### config.mk
export PLATFORM = ihp-sg13g2
export DESIGN_NAME = channel_readout_arbiter
export DESIGN_NICKNAME = d
export VERILOG_FILES = /design/src/rtl/channel_readout_arbiter_pkg.sv /design/src/rtl/channel_readout_arbiter_mux.sv /design/src/rtl/channel_readout_arbiter_pick.sv /design/src/rtl/channel_readout_arbiter.sv
export SDC_FILE = /design/constraint.sdc
export NUM_CORES = 1
export LEC_CHECK = 0
export BUFFER_PORTS_ARGS = -buffer_cell sg13g2_buf_2
export CORE_AREA = 30 30 166 169
export DETAILED_ROUTE_END_ITERATION = 12
export DIE_AREA = 0 0 196 199
export GPL_ROUTABILITY_DRIVEN = 0
export GPL_TIMING_DRIVEN = 0
export PLACE_DENSITY = 0.93
export SYNTH_ARGS = -nofsm -noshare
export SYNTH_HDL_FRONTEND = slang
export SYNTH_SLANG_ARGS = --single-unit
### constraint.sdc
create_clock -name clk -period 2.4 [get_ports clk]
set_input_delay 0.48 -clock clk [delete_from_list [all_inputs] [get_ports clk]]
set_output_delay 0.48 -clock clk [all_outputs]
set_load 0.02 [all_outputs]
### src/rtl/channel_readout_arbiter_pkg.sv
// Shared helpers for the channel readout arbiter slice: width sizing for
// channel indices and the output-stage occupancy encoding.
package channel_readout_arbiter_pkg;

    typedef enum logic {
        OUT_EMPTY = 1'b0,
        OUT_FULL  = 1'b1
    } out_state_e;

    function automatic int unsigned clog2(input int unsigned n);
        int unsigned r;
        int unsigned v;
        r = 0;
        v = 1;
        while (v < n) begin
            v = v << 1;
            r = r + 1;
        end
        return r;
    endfunction

endpackage

### src/rtl/channel_readout_arbiter_mux.sv
// One-hot select mux: ORs together the channel words whose select bit is set.
module one_hot_select #(
    parameter int unsigned DATA_WIDTH = 32,
    parameter int unsigned DATA_DEPTH = 8
) (
    input  logic [DATA_DEPTH-1:0]            one_hot_code,
    input  logic [DATA_WIDTH*DATA_DEPTH-1:0] data_in,
    output logic [DATA_WIDTH-1:0]            data_out
);

    always_comb begin
        data_out = '0;
        for (int unsigned i = 0; i < DATA_DEPTH; i++) begin
            if (one_hot_code[i]) begin
                data_out = data_out | data_in[i*DATA_WIDTH +: DATA_WIDTH];
            end
        end
    end

endmodule

### src/rtl/channel_readout_arbiter_pick.sv
// Round-robin one-hot picker: rotate eligibility so ptr sits at bit 0,
// isolate the lowest set bit, then rotate the pick back to channel order.
module rr_onehot_pick
    import channel_readout_arbiter_pkg::*;
#(
    parameter int unsigned DATA_DEPTH = 8
) (
    input  logic [DATA_DEPTH-1:0]        elig,
    input  logic [clog2(DATA_DEPTH)-1:0] ptr,
    output logic [DATA_DEPTH-1:0]        pick
);

    logic [2*DATA_DEPTH-1:0] w_rot_dbl;
    logic [DATA_DEPTH-1:0]   w_rot;
    logic [DATA_DEPTH-1:0]   w_first;
    logic [2*DATA_DEPTH-1:0] w_unrot_dbl;

    assign w_rot_dbl   = {elig, elig} >> ptr;
    assign w_rot       = w_rot_dbl[DATA_DEPTH-1:0];
    // Two's-complement AND keeps only the lowest set bit.
    assign w_first     = w_rot & (-w_rot);
    assign w_unrot_dbl = {w_first, w_first} << ptr;
    assign pick        = w_unrot_dbl[2*DATA_DEPTH-1:DATA_DEPTH];

endmodule

### src/rtl/channel_readout_arbiter.sv
// Round-robin drain of per-channel TDC hit buffers into one registered
// valid/ready output stream; grant doubles as the channel pop strobe.
module channel_readout_arbiter
    import channel_readout_arbiter_pkg::*;
#(
    parameter int unsigned DATA_WIDTH = 32,
    parameter int unsigned DATA_DEPTH = 8
) (
    input  logic                            clk,
    input  logic                            rst,
    input  logic [DATA_DEPTH-1:0]           chnl_enable,
    input  logic [DATA_DEPTH-1:0]           req,
    input  logic [DATA_WIDTH*DATA_DEPTH-1:0] data_in,
    output logic [DATA_DEPTH-1:0]           grant,
    output logic [DATA_WIDTH-1:0]           data_out,
    output logic                            data_valid,
    input  logic                            data_ready,
    output logic [clog2(DATA_DEPTH)-1:0]    grant_id
);

    localparam int unsigned PW = clog2(DATA_DEPTH);

    logic [PW-1:0]         r_ptr;
    out_state_e            r_state;
    logic [DATA_WIDTH-1:0] r_data_out;
    logic [PW-1:0]         r_grant_id;

    logic [DATA_DEPTH-1:0] w_elig;
    logic [DATA_DEPTH-1:0] w_pick;
    logic                  w_load;
    logic [DATA_WIDTH-1:0] w_sel_data;
    logic [PW-1:0]         w_idx;
    logic [PW-1:0]         w_ptr_next;

    assign w_elig = req & chnl_enable;
    assign w_load = (r_state == OUT_EMPTY) || data_ready;
    assign grant  = (rst || !w_load) ? '0 : w_pick;

    rr_onehot_pick #(
        .DATA_DEPTH(DATA_DEPTH)
    ) u_pick (
        .elig(w_elig),
        .ptr (r_ptr),
        .pick(w_pick)
    );

    one_hot_select #(
        .DATA_WIDTH(DATA_WIDTH),
        .DATA_DEPTH(DATA_DEPTH)
    ) u_sel (
        .one_hot_code(grant),
        .data_in     (data_in),
        .data_out    (w_sel_data)
    );

    always_comb begin
        w_idx = '0;
        for (int unsigned i = 0; i < DATA_DEPTH; i++) begin
            if (grant[i]) begin
                w_idx = PW'(i);
            end
        end
    end

    // Explicit wrap keeps non-power-of-two channel counts correct.
    assign w_ptr_next = (w_idx == PW'(DATA_DEPTH - 1)) ? '0 : w_idx + PW'(1);

    always_ff @(posedge clk) begin
        if (rst) begin
            r_ptr      <= '0;
            r_state    <= OUT_EMPTY;
            r_data_out <= '0;
            r_grant_id <= '0;
        end else if (|grant) begin
            r_ptr      <= w_ptr_next;
            r_state    <= OUT_FULL;
            r_data_out <= w_sel_data;
            r_grant_id <= w_idx;
        end else if ((r_state == OUT_FULL) && data_ready) begin
            r_state    <= OUT_EMPTY;
        end
    end

    assign data_out   = r_data_out;
    assign data_valid = (r_state == OUT_FULL);
    assign grant_id   = r_grant_id;

endmodule
### ihp-sg13g2_excerpts/config.mk
# From ihp-sg13g2/config.mk (excerpt)
# The design's config.mk overrides what is set with ?=.
export DONT_USE_CELLS += \
sg13g2_lgcp_1 \
sg13g2_sighold \
sg13g2_slgcp_1 \
sg13g2_dfrbp_2
export IO_PLACER_V ?= Metal2
export IO_PLACER_H ?= Metal3
export MIN_ROUTING_LAYER    ?= Metal2
export MAX_ROUTING_LAYER    ?= Metal5
### ihp-sg13g2_excerpts/tech.lef
# From ihp-sg13g2/lef/sg13g2_tech.lef (excerpt)
LAYER Metal2
  TYPE ROUTING ;
  DIRECTION VERTICAL ;
  PITCH 0.48 ;
  WIDTH 0.20 ;
END Metal2
LAYER Metal3
  TYPE ROUTING ;
  DIRECTION HORIZONTAL ;
  PITCH 0.42 ;
  WIDTH 0.20 ;
END Metal3
LAYER Metal4
  TYPE ROUTING ;
  DIRECTION VERTICAL ;
  PITCH 0.48 ;
  WIDTH 0.20 ;
END Metal4
LAYER Metal5
  TYPE ROUTING ;
  DIRECTION HORIZONTAL ;
  PITCH 0.42 ;
  WIDTH 0.20 ;
END Metal5
# From ihp-sg13g2/lef/sg13g2_stdcell.lef (excerpt)
SITE CoreSite
  CLASS CORE ;
  SIZE 0.48 BY 3.78 ;
END CoreSite
### ihp-sg13g2_excerpts/setRC.tcl
# From ihp-sg13g2/setRC.tcl (excerpt)
# Resistance in kohm and capacitance in pF, per um of wire. Final timing uses extracted values instead.
set_layer_rc -layer Metal2 -resistance 2.53519E-03 -capacitance 1.69121E-04
set_layer_rc -layer Metal3 -resistance 1.54329E-03 -capacitance 1.82832E-04
set_layer_rc -layer Metal4 -resistance 6.31424E-04 -capacitance 1.66454E-04
set_layer_rc -layer Metal5 -resistance 6.84051E-04 -capacitance 8.57431E-05
set_wire_rc -signal -resistance 2.07259E-03 -capacitance 1.73072E-04
set_wire_rc -clock -resistance 2.48603E-03 -capacitance 1.44812E-04
### ihp-sg13g2_excerpts/cells.lib
/* Excerpt of the cell library that the flow read, with its values unchanged. It holds, for a
   selection of cell families, the type with the most total area after synthesis (run 1). It also
   covers part of the worst setup path after layout (run 1). Delay tables are given for some arcs of
   that path. Of an arc's conditions, only those that set its delay on the path are kept. Everything
   else is left out. */
/* ihp-sg13g2/lib/sg13g2_stdcell_typ_1p20V_25C.lib */
library (sg13g2_stdcell_typ_1p20V_25C) {
  delay_model : table_lookup;
  capacitive_load_unit (1,pf);
  leakage_power_unit : "1pW";
  time_unit : "1ns";
  voltage_unit : "1V";
  input_threshold_pct_fall : 50;
  input_threshold_pct_rise : 50;
  nom_temperature : 25;
  nom_voltage : 1.2;
  output_threshold_pct_fall : 50;
  output_threshold_pct_rise : 50;
  slew_lower_threshold_pct_fall : 20;
  slew_lower_threshold_pct_rise : 20;
  slew_upper_threshold_pct_fall : 80;
  slew_upper_threshold_pct_rise : 80;
  operating_conditions (sg13g2_stdcell_typ_1p20V_25C) {
    process : 1;
    temperature : 25;
    voltage : 1.2;
  }
  lu_table_template (TIMING_DELAY_7x7ds1) {
    variable_1 : input_net_transition;
    variable_2 : total_output_net_capacitance;
  }
  cell (sg13g2_a221oi_1) {
    area : 14.5152;
    pin (Y) {
      direction : "output";
      function : "!((A1*A2)+(B1*B2)+C1)";
      max_capacitance : 0.3;
      timing () {
        related_pin : "A1";
        timing_sense : negative_unate;
        timing_type : combinational;
        when : "(A2 * B1 * !B2 * !C1)";
        cell_rise (TIMING_DELAY_7x7ds1) {
          index_1 ("0.0186, 0.0966, 0.174, 0.3294, 0.6408, 1.263, 2.5074");
          index_2 ("0.001, 0.0234, 0.039, 0.0648, 0.108, 0.18, 0.3");
          values ( \
            "0.10679, 0.30735, 0.444921, 0.671691, 1.05128, 1.68375, 2.7378", \
            "0.135137, 0.3378, 0.475713, 0.703604, 1.08316, 1.71695, 2.77014", \
            "0.154811, 0.360753, 0.498959, 0.72667, 1.1073, 1.73988, 2.79421", \
            "0.183059, 0.401952, 0.541986, 0.770378, 1.15091, 1.784, 2.83895", \
            "0.219355, 0.471195, 0.61993, 0.854234, 1.2376, 1.87153, 2.92674", \
            "0.256057, 0.574737, 0.74316, 0.998888, 1.39894, 2.04265, 3.09675", \
            "0.29415, 0.717137, 0.92849, 1.22462, 1.67253, 2.3567, 3.43885" \
          );
        }
      }
    }
    pin (A1) {
      direction : "input";
      capacitance : 0.00296655;
      rise_capacitance : 0.00294125;
      fall_capacitance : 0.00299185;
    }
    pin (A2) {
      direction : "input";
      capacitance : 0.00300247;
      rise_capacitance : 0.00305076;
      fall_capacitance : 0.00295419;
    }
    pin (B1) {
      direction : "input";
      capacitance : 0.00292453;
      rise_capacitance : 0.00291621;
      fall_capacitance : 0.00293285;
    }
    pin (B2) {
      direction : "input";
      capacitance : 0.00302059;
      rise_capacitance : 0.00308525;
      fall_capacitance : 0.00295594;
    }
    pin (C1) {
      direction : "input";
      capacitance : 0.0028559;
      rise_capacitance : 0.00293337;
      fall_capacitance : 0.00277843;
    }
  }
  cell (sg13g2_a22oi_1) {
    area : 10.8486;
    cell_leakage_power : 138.865;
    pin (Y) {
      direction : "output";
      function : "!((A1*A2)+(B1*B2))";
      max_capacitance : 0.3;
    }
    pin (A1) {
      direction : "input";
      capacitance : 0.00310361;
      rise_capacitance : 0.00308057;
      fall_capacitance : 0.00312665;
    }
    pin (A2) {
      direction : "input";
      capacitance : 0.00309569;
      rise_capacitance : 0.00314706;
      fall_capacitance : 0.00304433;
    }
    pin (B1) {
      direction : "input";
      capacitance : 0.00303787;
      rise_capacitance : 0.00317505;
      fall_capacitance : 0.0029007;
    }
    pin (B2) {
      direction : "input";
      capacitance : 0.00301539;
      rise_capacitance : 0.00307879;
      fall_capacitance : 0.002952;
    }
  }
  cell (sg13g2_dfrbpq_1) {
    area : 48.9888;
    cell_leakage_power : 510.516;
    pin (Q) {
      direction : "output";
      function : "IQ";
      max_capacitance : 0.3;
      timing () {
        related_pin : "CLK";
        timing_sense : non_unate;
        timing_type : rising_edge;
        cell_rise (TIMING_DELAY_7x7ds1) {
          index_1 ("0.0186, 0.0966, 0.174, 0.3294, 0.6408, 1.263, 2.5074");
          index_2 ("0.001, 0.0234, 0.039, 0.0648, 0.108, 0.18, 0.3");
          values ( \
            "0.156312, 0.221556, 0.264872, 0.336742, 0.456284, 0.655461, 0.98727", \
            "0.193883, 0.259702, 0.303134, 0.374646, 0.494267, 0.693571, 1.02603", \
            "0.219552, 0.28525, 0.328671, 0.400172, 0.519756, 0.718981, 1.05283", \
            "0.258003, 0.323679, 0.367198, 0.438686, 0.558207, 0.75734, 1.0894", \
            "0.313349, 0.378983, 0.422406, 0.494019, 0.613563, 0.812697, 1.14462", \
            "0.389671, 0.455303, 0.498808, 0.570266, 0.689911, 0.889149, 1.22102", \
            "0.492522, 0.55849, 0.601935, 0.673454, 0.793027, 0.992345, 1.32417" \
          );
        }
      }
    }
    pin (CLK) {
      direction : "input";
      capacitance : 0.00276968;
      rise_capacitance : 0.00296935;
      fall_capacitance : 0.00253673;
    }
    pin (D) {
      direction : "input";
      capacitance : 0.00141962;
      rise_capacitance : 0.00140953;
      fall_capacitance : 0.00142972;
    }
    pin (RESET_B) {
      direction : "input";
      capacitance : 0.00508666;
      rise_capacitance : 0.00509659;
      fall_capacitance : 0.00507838;
    }
    ff (IQ,IQN) {
      clear : "RESET_B'";
      clocked_on : "CLK";
      next_state : "D";
    }
  }
  cell (sg13g2_nand2_1) {
    area : 7.2576;
    cell_leakage_power : 81.2456;
    pin (Y) {
      direction : "output";
      function : "!(A*B)";
      max_capacitance : 0.3;
    }
    pin (A) {
      direction : "input";
      capacitance : 0.00288593;
      rise_capacitance : 0.00292764;
      fall_capacitance : 0.00284422;
    }
    pin (B) {
      direction : "input";
      capacitance : 0.00297812;
      rise_capacitance : 0.00309603;
      fall_capacitance : 0.0028602;
    }
  }
  cell (sg13g2_nand4_1) {
    area : 10.8864;
    pin (Y) {
      direction : "output";
      function : "!(A*B*C*D)";
      max_capacitance : 0.3;
      timing () {
        related_pin : "B";
        timing_sense : negative_unate;
        timing_type : combinational;
        cell_fall (TIMING_DELAY_7x7ds1) {
          index_1 ("0.0186, 0.0966, 0.174, 0.3294, 0.6408, 1.263, 2.5074");
          index_2 ("0.001, 0.0234, 0.039, 0.0648, 0.108, 0.18, 0.3");
          values ( \
            "0.0712232, 0.249198, 0.371532, 0.573904, 0.912287, 1.4768, 2.41725", \
            "0.0971045, 0.281225, 0.404159, 0.607289, 0.945852, 1.51009, 2.45048", \
            "0.115536, 0.311595, 0.435433, 0.638403, 0.97753, 1.54208, 2.48256", \
            "0.142168, 0.366828, 0.495835, 0.701153, 1.0408, 1.60588, 2.54714", \
            "0.179651, 0.458491, 0.602686, 0.821321, 1.16821, 1.73442, 2.67545", \
            "0.235331, 0.597597, 0.774187, 1.02576, 1.4034, 1.98936, 2.93715", \
            "0.322433, 0.80121, 1.02814, 1.34115, 1.78887, 2.44142, 3.4374" \
          );
        }
      }
    }
    pin (A) {
      direction : "input";
      capacitance : 0.00287103;
      rise_capacitance : 0.00290247;
      fall_capacitance : 0.00283958;
    }
    pin (B) {
      direction : "input";
      capacitance : 0.00301034;
      rise_capacitance : 0.00310698;
      fall_capacitance : 0.00291369;
    }
    pin (C) {
      direction : "input";
      capacitance : 0.00302907;
      rise_capacitance : 0.00313842;
      fall_capacitance : 0.00291972;
    }
    pin (D) {
      direction : "input";
      capacitance : 0.00299934;
      rise_capacitance : 0.00312127;
      fall_capacitance : 0.00287742;
    }
  }
  cell (sg13g2_o21ai_1) {
    area : 9.072;
    cell_leakage_power : 126.64;
    pin (Y) {
      direction : "output";
      function : "!((A1+A2)*B1)";
      max_capacitance : 0.3;
    }
    pin (A1) {
      direction : "input";
      capacitance : 0.00337155;
      rise_capacitance : 0.00346418;
      fall_capacitance : 0.00327892;
    }
    pin (A2) {
      direction : "input";
      capacitance : 0.0033406;
      rise_capacitance : 0.00352754;
      fall_capacitance : 0.00315366;
    }
    pin (B1) {
      direction : "input";
      capacitance : 0.00320963;
      rise_capacitance : 0.00329962;
      fall_capacitance : 0.00311964;
    }
  }
}
# == Use of the excerpt's cells after synthesis (run 1) ==
# synth_cells_by_type
cell,n,area_um2
dfrbpq_1,39,1910.6
a22oi_1,77,835.3
nand2_1,78,566.1
o21ai_1,53,480.8
a221oi_1,20,290.3
nand4_1,12,130.6
types not in the excerpt (30),392,4488.8
all cells,671,8702.6

# == Worst setup path after layout (run 1), arc by arc ==
# With extracted wires. A load is pins plus wire; the timer also models wire resistance, so a delay can differ from the table's value at that load.
# layout_path_start
path_kind,reg2out
launch_clk_at_ns,0.2446
# layout_path_arcs
cell,arc,edge_in_out,wire_delay_in_ns,in_slew_ns,fanout,load_cap_pF,arc_delay_ns,t_out_ns
dfrbpq_1,CLK->Q,rise->rise,0.0000,0.0462,1,0.0060,0.1842,0.4288
buf_1,A->X,rise->rise,0.0001,0.0352,7,0.0441,0.1800,0.6089
buf_1,A->X,rise->rise,0.0002,0.1847,3,0.0246,0.1763,0.7855
buf_1,A->X,rise->rise,0.0003,0.1074,8,0.0569,0.2448,1.0306
nand4_1,B->Y,rise->fall,0.0016,0.2361,2,0.0156,0.2608,1.2930
a221oi_1,A1->Y,fall->rise,0.0003,0.2177,1,0.0136,0.2802,1.5734
buf_2,A->X,rise->rise,0.0003,0.2300,3,0.0251,0.1692,1.7428
and2_2,B->X,rise->rise,0.0007,0.0664,2,0.0215,0.1419,1.8854
a21oi_2,B1->Y,rise->fall,0.0002,0.0634,2,0.0154,0.0528,1.9385
inv_2,A->Y,fall->rise,0.0003,0.0903,2,0.0169,0.0638,2.0025
buf_8,A->X,rise->rise,0.0003,0.0524,3,0.0283,0.0830,2.0858
buf_16,A->X,rise->rise,0.0001,0.0283,6,0.0459,0.0693,2.1553
buf_16,A->X,rise->rise,0.0010,0.0252,1,0.0321,0.0652,2.2215
# layout_path_end
arrival_ns,2.2224
required_time_ns,1.9200
path_slack_ns,-0.3024

==> flow_summary_export.csv, run 1 <==
group,metric,value,unit
finish,final_common_cell,"buf_2",
power_and_ir_drop,clkPwrFrac,0.053,
die,core,18400,µm²
critical_path,r2r_slack,-0.23,ns
sta,rsz0062_at_grt,"true",
clock_network,cts_root_buf,"buf_4",
grt,grt_max_degree,9,
synth,synth_cells,671,
power_and_ir_drop,power_frac_comb,0.703,
clock_network,numCtsBuffers,9,
power_and_ir_drop,p_int,3480,µW
clock_network,htree_levels,3,
grt,grt_pass1_vias,7399,
clock_network,clockBufferDepth,2,
synth,synth.cell_area,8710,µm²
clock_network,cts_tree,"done",
clock_network,path_clk_slew,0.05,ns
sta,setup_slack,-0.302,ns
finish,syn2layout_area_growth,64.6,%
die,tap_cells,0,
sta,tightest_slew,0.344,ns
routing,detail-route-antenna-nets,0,
placement,hpwl,36600,µm
grt,grt_pass1_wl,62600,µm
grt,grt_use_total,0.149,
power_and_ir_drop,finalPower,6000,µW
critical_path,r2r-start,"r_ptr[1]",
sta,slew_headroom,0.863,
synth,yosysSeqAreaShare,0.220,
power_and_ir_drop,power_switching,2520,µW
finish,nets,1473,
routing,first_pass_iters,5,
run_status,violations,"negative setup slack",
die,fp.dieH,199,µm
synth,synth_ff_type,"dfrbpq_1",
finish,mostFrequentLayoutCells,"350 x buf_2, 127 x buf_1, 77 x nand2_1, 77 x a22oi_1, 53 x o21ai_1",
critical_path,crit_path_end_kind,"primary output",
finish,num_antenna_cells,0,
clock_network,cts_sinks,39,
routing,wl_per_cell,45.2,µm
critical_path,worstPathRequired,1.92,ns
die,boundaryPins,319,
min_path,min_path_cells,2,
routing,dr.first_iter.drc_count,1591,
power_and_ir_drop,power.share.switching,0.420,
power_and_ir_drop,power_density,418,nW/µm²
finish,multiInputGateArea,5880,µm²
routing,drc_errors,0,
sta,fin_skew,0.00702,ns
grt,antenna_found_initial,0,
die,fp.dieW,196,µm
placement,pre_cts_slack,-0.691,ns
min_path,holdCritStartpoint,"grant_id[2]",
die,die-area,39000,µm²
sta,period_share,1.13,
sta,finalSetupViolCount,45,
sta,drv_fanout,0,
power_and_ir_drop,peakVddDrop,21000,µV
routing,totalWireLength,54100,µm
finish,fillers,681,
critical_path,path_class,"flip-flop to primary output",
job,drv_cap,0,
synth,ys_types,36,
clock_network,cts_hold_buffers,0,
die,num_rows,36,
critical_path,crit_fanout,8,
routing,post_drt_via_cell_ratio,7.65,
finish,drive_gt1_frac,0.402,
sta,slew_violations,0,
power_and_ir_drop,leakage,0.422,µW
grt,gr-total-overflow,0,
sta,fin_crit,2.70,ns
finish,regArea,1910,µm²
routing,num_vias,9156,
sta,max_freq,370,MHz
die,start_util,0.473,
critical_path,r2r_cells,16,
placement,portBuffers,317,
clock_network,clk_latency,0.25,ns
run_status,outcome,"finished with violations",
synth,syn_area_per_cell,13.0,µm²
power_and_ir_drop,pwr-share-seq,0.244,
critical_path,arrival,2.22,ns
synth,yosysWarningCount,1,
sta,final_hold_viol_count,0,
critical_path,r2r_end,"data_out[3]",
synth,synth_seq_cells,39,
critical_path,startpoint_type,"flip-flop",
min_path,hold_class,"flip-flop to flip-flop",
sta,holdWs,0.330,ns
min_path,hold_end,"grant_id[2]",
==> cell usage after synthesis (20+ instances only) <==
master / n / area [µm²]
nand2_1: 78 / 566
a22oi_1: 77 / 835
o21ai_1: 53 / 481
nand2b_1: 41 / 372
a21oi_1: 40 / 363
and2_1: 39 / 354
dfrbpq_1: 39 / 1910
and3_1: 31 / 394
buf_2: 31 / 281
and4_1: 30 / 435
a21oi_2: 22 / 319
a221oi_1: 20 / 290
nor2_1: 20 / 145
==> worst max-delay path: stages, from the launching register on <==
cell      delay (ns)
dfrbpq_1        0.18
buf_1           0.18
buf_1           0.18
buf_1           0.24
nand4_1         0.26
a221oi_1        0.28
buf_2           0.17
and2_2          0.14
a21oi_2         0.05
inv_2           0.06
buf_8           0.08
buf_16          0.07
buf_16          0.07
==> per-stage QoR <==
stage                     TNS, ns   util  instance area (µm²)  std cells
after floorplan                 0      -                 8980        709
after detailed placement   -17.62  0.663                12200       1074
after global placement      -1.03  0.644                11900       1026
after CTS                 -0.0198  0.716                13200       1133
final                       -7.72  0.778                14300       1197
after global routing       -10.43  0.778                14300       1197
==> logic make-up after synthesis <==
| family | share of synthesized area |
|---|---|
| flops | 0.220 |
| simple gates | 0.340 |
| buf+inv | 0.113 |
| mux | 0.0432 |
| compound gates | 0.283 |
| other cells | 0.000834 |
==> power by group through the flow <==
stage                     clock [µW]  combinational, µW  sequential, µW
after floorplan                    0               1760            1580
after global placement             0               2830            1420
after detailed placement           0               2990            1430
after CTS                        295               3250            1430
after global routing             332               4320            1470
final                            318               4210            1460
==> worst max-delay path by stage <==
stage	slack [ns]	from	endpoint
2_1_floorplan	0.23	chnl_enable[6]	grant[2]
3_3_place_gp	-0.18	chnl_enable[6]	grant[2]
3_5_place_dp	-0.69	r_ptr[2]	grant[2]
4_1_cts	-0.02	r_ptr[2]	grant[2]
5_1_grt	-0.36	r_ptr[2]	grant[6]
6_report	-0.30	r_ptr[1]	grant[5]
==> timing repair <==
| item | CTS | global route |
|---|---|---|
| gates cloned | 0 | 0 |
| endpoints found under the hold margin | 0 | 0 |
| setup endpoints to repair | 44 | 43 |
| resized for setup | 73 | 97 |
| pin swaps | 28 | 52 |
| setup buffers | 56 | 74 |
==> state kept, by name, indices dropped and copies added, names as in the netlist <==
name / cells
data_out: 32
grant_id: 3
data_valid: 1
r_ptr: 3
==> metal layers <==
metal   wire, µm  vias up  GRT usage
Metal5       876        -    0.00142
Metal4     10900      144     0.0243
Metal3     21800     1332      0.236
Metal2     20500     4136      0.349
Metal1         -     3544          -
==> layout make-up <==
class / count / area share
Buffer: 61 / 0.0677
Clock buffer: 9 / 0.00912
Clock inverter: 1 / 0.000380
Inverter: 20 / 0.00962
Multi-Input combinational cell: 543 / 0.410
Sequential cell: 39 / 0.134
Tie cell: 39 / 0.0198
Timing Repair Buffer: 485 / 0.349
(Power assumes the default switching activity.)
==> inputs of run 2 (changes only) <==
--- a/config.mk
+++ b/config.mk
@@ -7,10 +7,11 @@
 export LEC_CHECK = 0
 export BUFFER_PORTS_ARGS = -buffer_cell sg13g2_buf_2
-export CORE_AREA = 30 30 166 169
+export CAP_MARGIN = 30
+export CORE_AREA = 30 30 179 182
 export DETAILED_ROUTE_END_ITERATION = 12
-export DIE_AREA = 0 0 196 199
+export DIE_AREA = 0 0 209 212
 export GPL_ROUTABILITY_DRIVEN = 0
 export GPL_TIMING_DRIVEN = 0
-export PLACE_DENSITY = 0.93
+export PLACE_DENSITY = 0.81
 export SYNTH_ARGS = -nofsm -noshare
 export SYNTH_HDL_FRONTEND = slang
==> constraint.sdc (replaced) <==
create_clock -name clk -period 2.4 [get_ports clk]
set_input_delay 0.12 -clock clk [delete_from_list [all_inputs] [get_ports clk]]
set_output_delay 0.12 -clock clk [all_outputs]
set_load 0.02 [all_outputs]
==> flow_summary_export.csv, run 2 (same netlist as run 1, synthesis figures left out) <==
group,metric,value,unit
die,fp.dieW,209,µm
sta,final_hold_viol_count,0,
critical_path,slowest_stage,"and4_1",
sta,tightest_slew,0.275,ns
clock_network,clk_latency,0.17,ns
routing,routed-wl-metal3,19700,µm
power_and_ir_drop,leakage,0.683,µW
placement,placed_cells,1074,
critical_path,worstPathRequired,2.45,ns
clock_network,path_clk_slew,0.03,ns
routing,detail-route-antenna-nets,0,
critical_path,crit_buf_inv,8,
clock_network,cts_sinks,39,
sta,period_share,0.980,
routing,totalWireLength,41800,µm
critical_path,r2r_cells,17,
routing,dr.max_layer_used,"Metal5",
sta,max_freq,425,MHz
clock_network,cts_root_buf,"buf_8",
finish,largest_reg_flops,32,
clock_network,clockBufferDepth,2,
sta,fin_crit,2.35,ns
power_and_ir_drop,power_density,399,nW/µm²
finish,drive_gt1_frac,0.412,
finish,final_util,0.570,
grt,gr-total-overflow,0,
clock_network,htree_levels,3,
critical_path,r2r-start,"r_ptr[2]",
job,drv_cap,0,
critical_path,crit_path_end_kind,"flip-flop",
routing,dr.first_iter.drc_count,590,
critical_path,arrival,2.40,ns
die,boundaryPins,319,
power_and_ir_drop,peakVddDrop,9580,µV
grt,antenna_found_initial,0,
routing,wl_per_cell,37.9,µm
die,die-area,44300,µm²
critical_path,crit_fanout,8,
critical_path,r2r_slack,0.05,ns
grt,grt_pass1_vias,6773,
die,core,22400,µm²
routing,dr_wl_metal4,2760,µm
critical_path,path_class,"flip-flop to flip-flop",
min_path,hold_class,"primary input to flip-flop",
routing,drc_errors,0,
placement,pre_cts_slack,-0.385,ns
power_and_ir_drop,finalPower,5100,µW
grt,grt_pass1_wl,56500,µm
finish,mostFrequentLayoutCells,"369 x buf_2, 77 x nand2_1, 77 x a22oi_1",
finish,num_antenna_cells,0,
sta,slew_violations,0,
die,num_rows,40,
clock_network,cts_tree,"done",
sta,drv_fanout,0,
finish,instances_no_fill,1104,
min_path,min_path_cells,3,
min_path,hold_end,"data_out[0]",
critical_path,r2r_end,"data_out[18]",
sta,tns,0,ns
placement,portBuffers,317,
critical_path,startpoint_type,"flip-flop",
die,fp.dieH,212,µm
finish,nets,1380,
routing,num_vias,7173,
grt,grt_use_total,0.117,
sta,slew_headroom,0.890,
placement,hpwl,36400,µm
die,start_util,0.388,
critical_path,critical_path.max_stage_delay,0.23,ns
critical_path,cpMostUsedCell,"buf_8",
grt,grt_max_degree,9,
critical_path,crit_family,"buffers and inverters",
clock_network,numCtsBuffers,9,
critical_path,crit_chain,"buf_16, buf_4, buf_8, buf_8, nand3b_1, and2_1, nor2_1, nor4_2, a21o_1, buf_2, a21oi_1, inv_2, buf_8, buf_2, a221oi_1, and4_1, a21oi_1",
routing,wl_metal2,19300,µm
routing,first_pass_iters,5,
run_status,outcome,"finished, final reports clean",
sta,fin_skew,0.00212,ns
sta,setup_slack,0.0478,ns
die,tap_cells,0,
finish,syn2layout_area_growth,46.8,%
sta,finalSetupViolCount,0,
min_path,holdCritStartpoint,"data_in[64]",
routing,post_drt_via_cell_ratio,6.50,
finish,final_common_cell,"buf_2",
## run 2: cell count changes in the layout (fill, tap and decap cells not counted), moves of 2 or more
cell and change:
a21oi_1 +3, a21oi_2 -3, a21o_1 +2, buf_1 -79
buf_8 -20, a21o_2 -2, and2_2 -2, buf_2 +19
and2_1 +2, buf_16 -14, inv_1 +2
## run 2: tightest hold or removal path, stage by stage
cell and delay [ns]:
buf_2 0.06, a21oi_1 0.07, a21oi_1 0.09
## run 2: layer usage
layer / track usage / up-vias
Metal5: 0 / -
Metal4: 0.00465 / 17
Metal3: 0.203 / 430
Metal2: 0.269 / 3381
Metal1: - / 3345
## run 2: what timing repair did
| action | CTS | global route |
|---|---|---|
| setup buffers | 8 | 13 |
| hold buffers | 0 | 0 |
| pin swaps | 8 | 14 |
| resized for setup | 27 | 35 |
| endpoints found under the setup margin | 44 | 38 |
## run 2: stage by stage
stage / instance area [µm²] / hold slack [ns]
after floorplan: 8980 / 0.264
after global placement: 11900 / 0.286
after detailed placement: 12200 / 0.297
after CTS: 12600 / 0.187
after global routing: 12800 / 0.202
final: 12800 / 0.204
## run 2: cell type report
class / count / area [µm²]
fill: 1325 / 9640
multi-input combinational: 543 / 5850
timing repair buffer: 386 / 3530
sequential: 39 / 1910
buffer: 67 / 867
tie: 39 / 283
clock buffer: 9 / 212
inverter: 20 / 120
clock inverter: 1 / 5.44
## run 2: where the power goes
group	total, µW	switching [µW]	internal [µW]
Combinational	3190	1740	1460
Clock	467	190	277
Sequential	1440	116	1320
## run 2: worst max-delay path by stage
stage,startpoint,end,slack [ns],cells after the start
detailed placement,r_ptr[2],data_out[28],-0.38,16
CTS,r_ptr[2],data_out[18],0.001,15
finish,r_ptr[2],data_out[18],0.05,17
global placement,r_ptr[2],data_out[18],0.31,13
floorplan,r_ptr[2],data_out[13],0.63,13
global route,r_ptr[2],data_out[0],-0.02,16
==> inputs of run 3 (changes only) <==
Settings changed: CTS_CLUSTER_DIAMETER set to 60, PLACE_DENSITY 0.81 to 0.76.
==> flow_summary_export.csv, run 3 (same netlist as run 1, synthesis figures left out) <==
group,metric,value,unit
run_status,outcome,"finished, final reports clean",
finish,nets,1388,
clock_network,cts_sinks,39,
job,drv_cap,0,
sta,fin_crit,2.38,ns
clock_network,clockBufferDepth,2,
sta,slew_violations,0,
critical_path,worstSetupPathDepth,17,
finish,regArea,1910,µm²
grt,gr-total-overflow,0,
die,die-area,44300,µm²
routing,totalWireLength,41600,µm
critical_path,crit_fanout,8,
finish,largest_reg_flops,32,
finish,mostFrequentLayoutCells,"367 x buf_2, 77 x nand2_1, 77 x a22oi_1",
sta,max_freq,420,MHz
finish,fillers,1309,
sta,holdWs,0.163,ns
critical_path,crit_chain,"buf_8, buf_2, buf_2, buf_4, nor2b_1, nand3_1, o21ai_1, nor4_2, buf_2, a221oi_1, a21o_1, o21ai_1, buf_8, buf_8, buf_2, o21ai_1, a21oi_1",
sta,setup_slack,0.0194,ns
power_and_ir_drop,finalPower,5180,µW
power_and_ir_drop,power_switching,2070,µW
placement,portBuffers,317,
critical_path,crit_path_end_kind,"flip-flop",
routing,drc_errors,0,
sta,slew_headroom,0.891,
critical_path,startpoint_type,"flip-flop",
routing,detail-route-antenna-nets,0,
clock_network,clk_latency,0.18,ns
sta,drv_fanout,0,
grt,grt_pass1_wl,56600,µm
critical_path,slowest_stage,"a221oi_1",
power_and_ir_drop,pwr-share-seq,0.278,
clock_network,cts_tree,"done",
clock_network,cts_hold_buffers,0,
routing,wl_per_cell,37.4,µm
placement,hpwl,36300,µm
finish,final_util,0.574,
clock_network,path_clk_slew,0.03,ns
placement,placed_cells,1074,
min_path,min_path_cells,3,
die,start_util,0.388,
finish,instances_no_fill,1112,
power_and_ir_drop,p_int,3110,µW
critical_path,arrival,2.43,ns
routing,post_drt_via_cell_ratio,6.43,
die,num_rows,40,
finish,syn2layout_area_growth,48.0,%
routing,first_pass_iters,5,
critical_path,cpMostUsedCell,"buf_2",
finish,num_antenna_cells,0,
power_and_ir_drop,power_frac_comb,0.633,
power_and_ir_drop,leakage,0.683,µW
routing,dr.first_iter.drc_count,670,
grt,antenna_found_initial,0,
sta,fin_skew,0.00525,ns
die,tap_cells,0,
sta,period_share,0.992,
sta,finalSetupViolCount,0,
routing,num_vias,7146,
clock_network,htree_levels,3,
critical_path,crit_buf_inv,8,
finish,drive_gt1_frac,0.411,
sta,tightest_slew,0.274,ns
die,core,22400,µm²
critical_path,r2r_cells,17,
min_path,hold_class,"primary input to flip-flop",
critical_path,path_class,"flip-flop to flip-flop",
power_and_ir_drop,peakVddDrop,22400,µV
critical_path,critical_path.max_stage_delay,0.23,ns
power_and_ir_drop,power_density,402,nW/µm²
finish,final_common_cell,"buf_2",
grt,grt_use_total,0.118,
clock_network,numCtsBuffers,9,
power_and_ir_drop,clkPwrFrac,0.089,
finish,multiInputGateArea,5840,µm²
clock_network,cts_root_buf,"buf_8",
grt,grt_max_degree,9,
placement,pre_cts_slack,-0.400,ns
die,fp.dieH,212,µm
die,boundaryPins,319,
critical_path,crit_family,"buffers and inverters",
power_and_ir_drop,power.share.switching,0.399,
grt,grt_pass1_vias,6877,
critical_path,worstPathRequired,2.45,ns
sta,final_hold_viol_count,0,
die,fp.dieW,209,µm
## run 3: cell types whose count changed in the layout (fill, tap and decap cells not counted)
cell | previous run | this run
buf_4 | 23 | 26
nor2_2 | 2 | 1
nor4_2 | 4 | 3
nor2_1 | 19 | 20
a21oi_1 | 40 | 39
nor2b_1 | 3 | 4
buf_1 | 48 | 53
a21o_2 | 0 | 1
a21oi_2 | 22 | 23
a21o_1 | 14 | 13
buf_8 | 19 | 21
nor2b_2 | 2 | 1
nor4_1 | 4 | 5
buf_2 | 369 | 367
## run 3: final cells by class
type | instances | area share
flip-flops and latches | 39 | 0.149
clock inverters | 1 | 0.000423
multi-input cells | 543 | 0.453
tie cells | 39 | 0.0220
inverters | 20 | 0.00930
plain buffers | 67 | 0.0678
clock buffers | 9 | 0.0165
repair buffers | 394 | 0.282
## run 3: routing by layer
layer | wire (µm) | global-route usage | part of all wire
Metal2 | 19300 | 0.268 | 0.46
Metal3 | 19900 | 0.207 | 0.48
Metal4 | 2390 | 0.00306 | 0.057
Metal5 | 34 | 0 | 0.00082
## run 3: through the flow
step                area, µm²  TNS, ns
CTS                     12600        0
finish                  12900        0
floorplan                8980        0
global placement        11900        0
detailed placement      12200   -12.67
global route            12900   -0.420
## run 3: tightest hold or removal path: cells and delay by family
| family | cells | cell delay (ns) |
|---|---|---|
| AOI/OAI and AO/OA | 2 | 0.12 |
| buffers and inverters | 1 | 0.06 |
## run 3: path summary, 6_finish.rpt
path | start | endpoint | slack [ns]
max | r_ptr[0] | data_out[20] | 0.02
min | data_in[64] | data_out[0] | 0.16
max reg2reg | r_ptr[0] | data_out[20] | 0.02
min reg2reg | grant_id[2] | grant_id[2] | 0.30
## run 3: what timing repair did
item,in CTS,in global routing
pin swaps,5,18
resized for setup,25,42
setup buffers,7,22
endpoints found under the setup margin,45,38
## run 3: power groups by stage
stage          combinational, µW  sequential, µW  clock [µW]
2_1_floorplan               1760            1580           0
5_1_grt                     3470            1460         484
6_report                    3280            1440         463
4_1_cts                     3070            1430         459
3_3_place_gp                2880            1420           0
3_5_place_dp                3000            1440           0
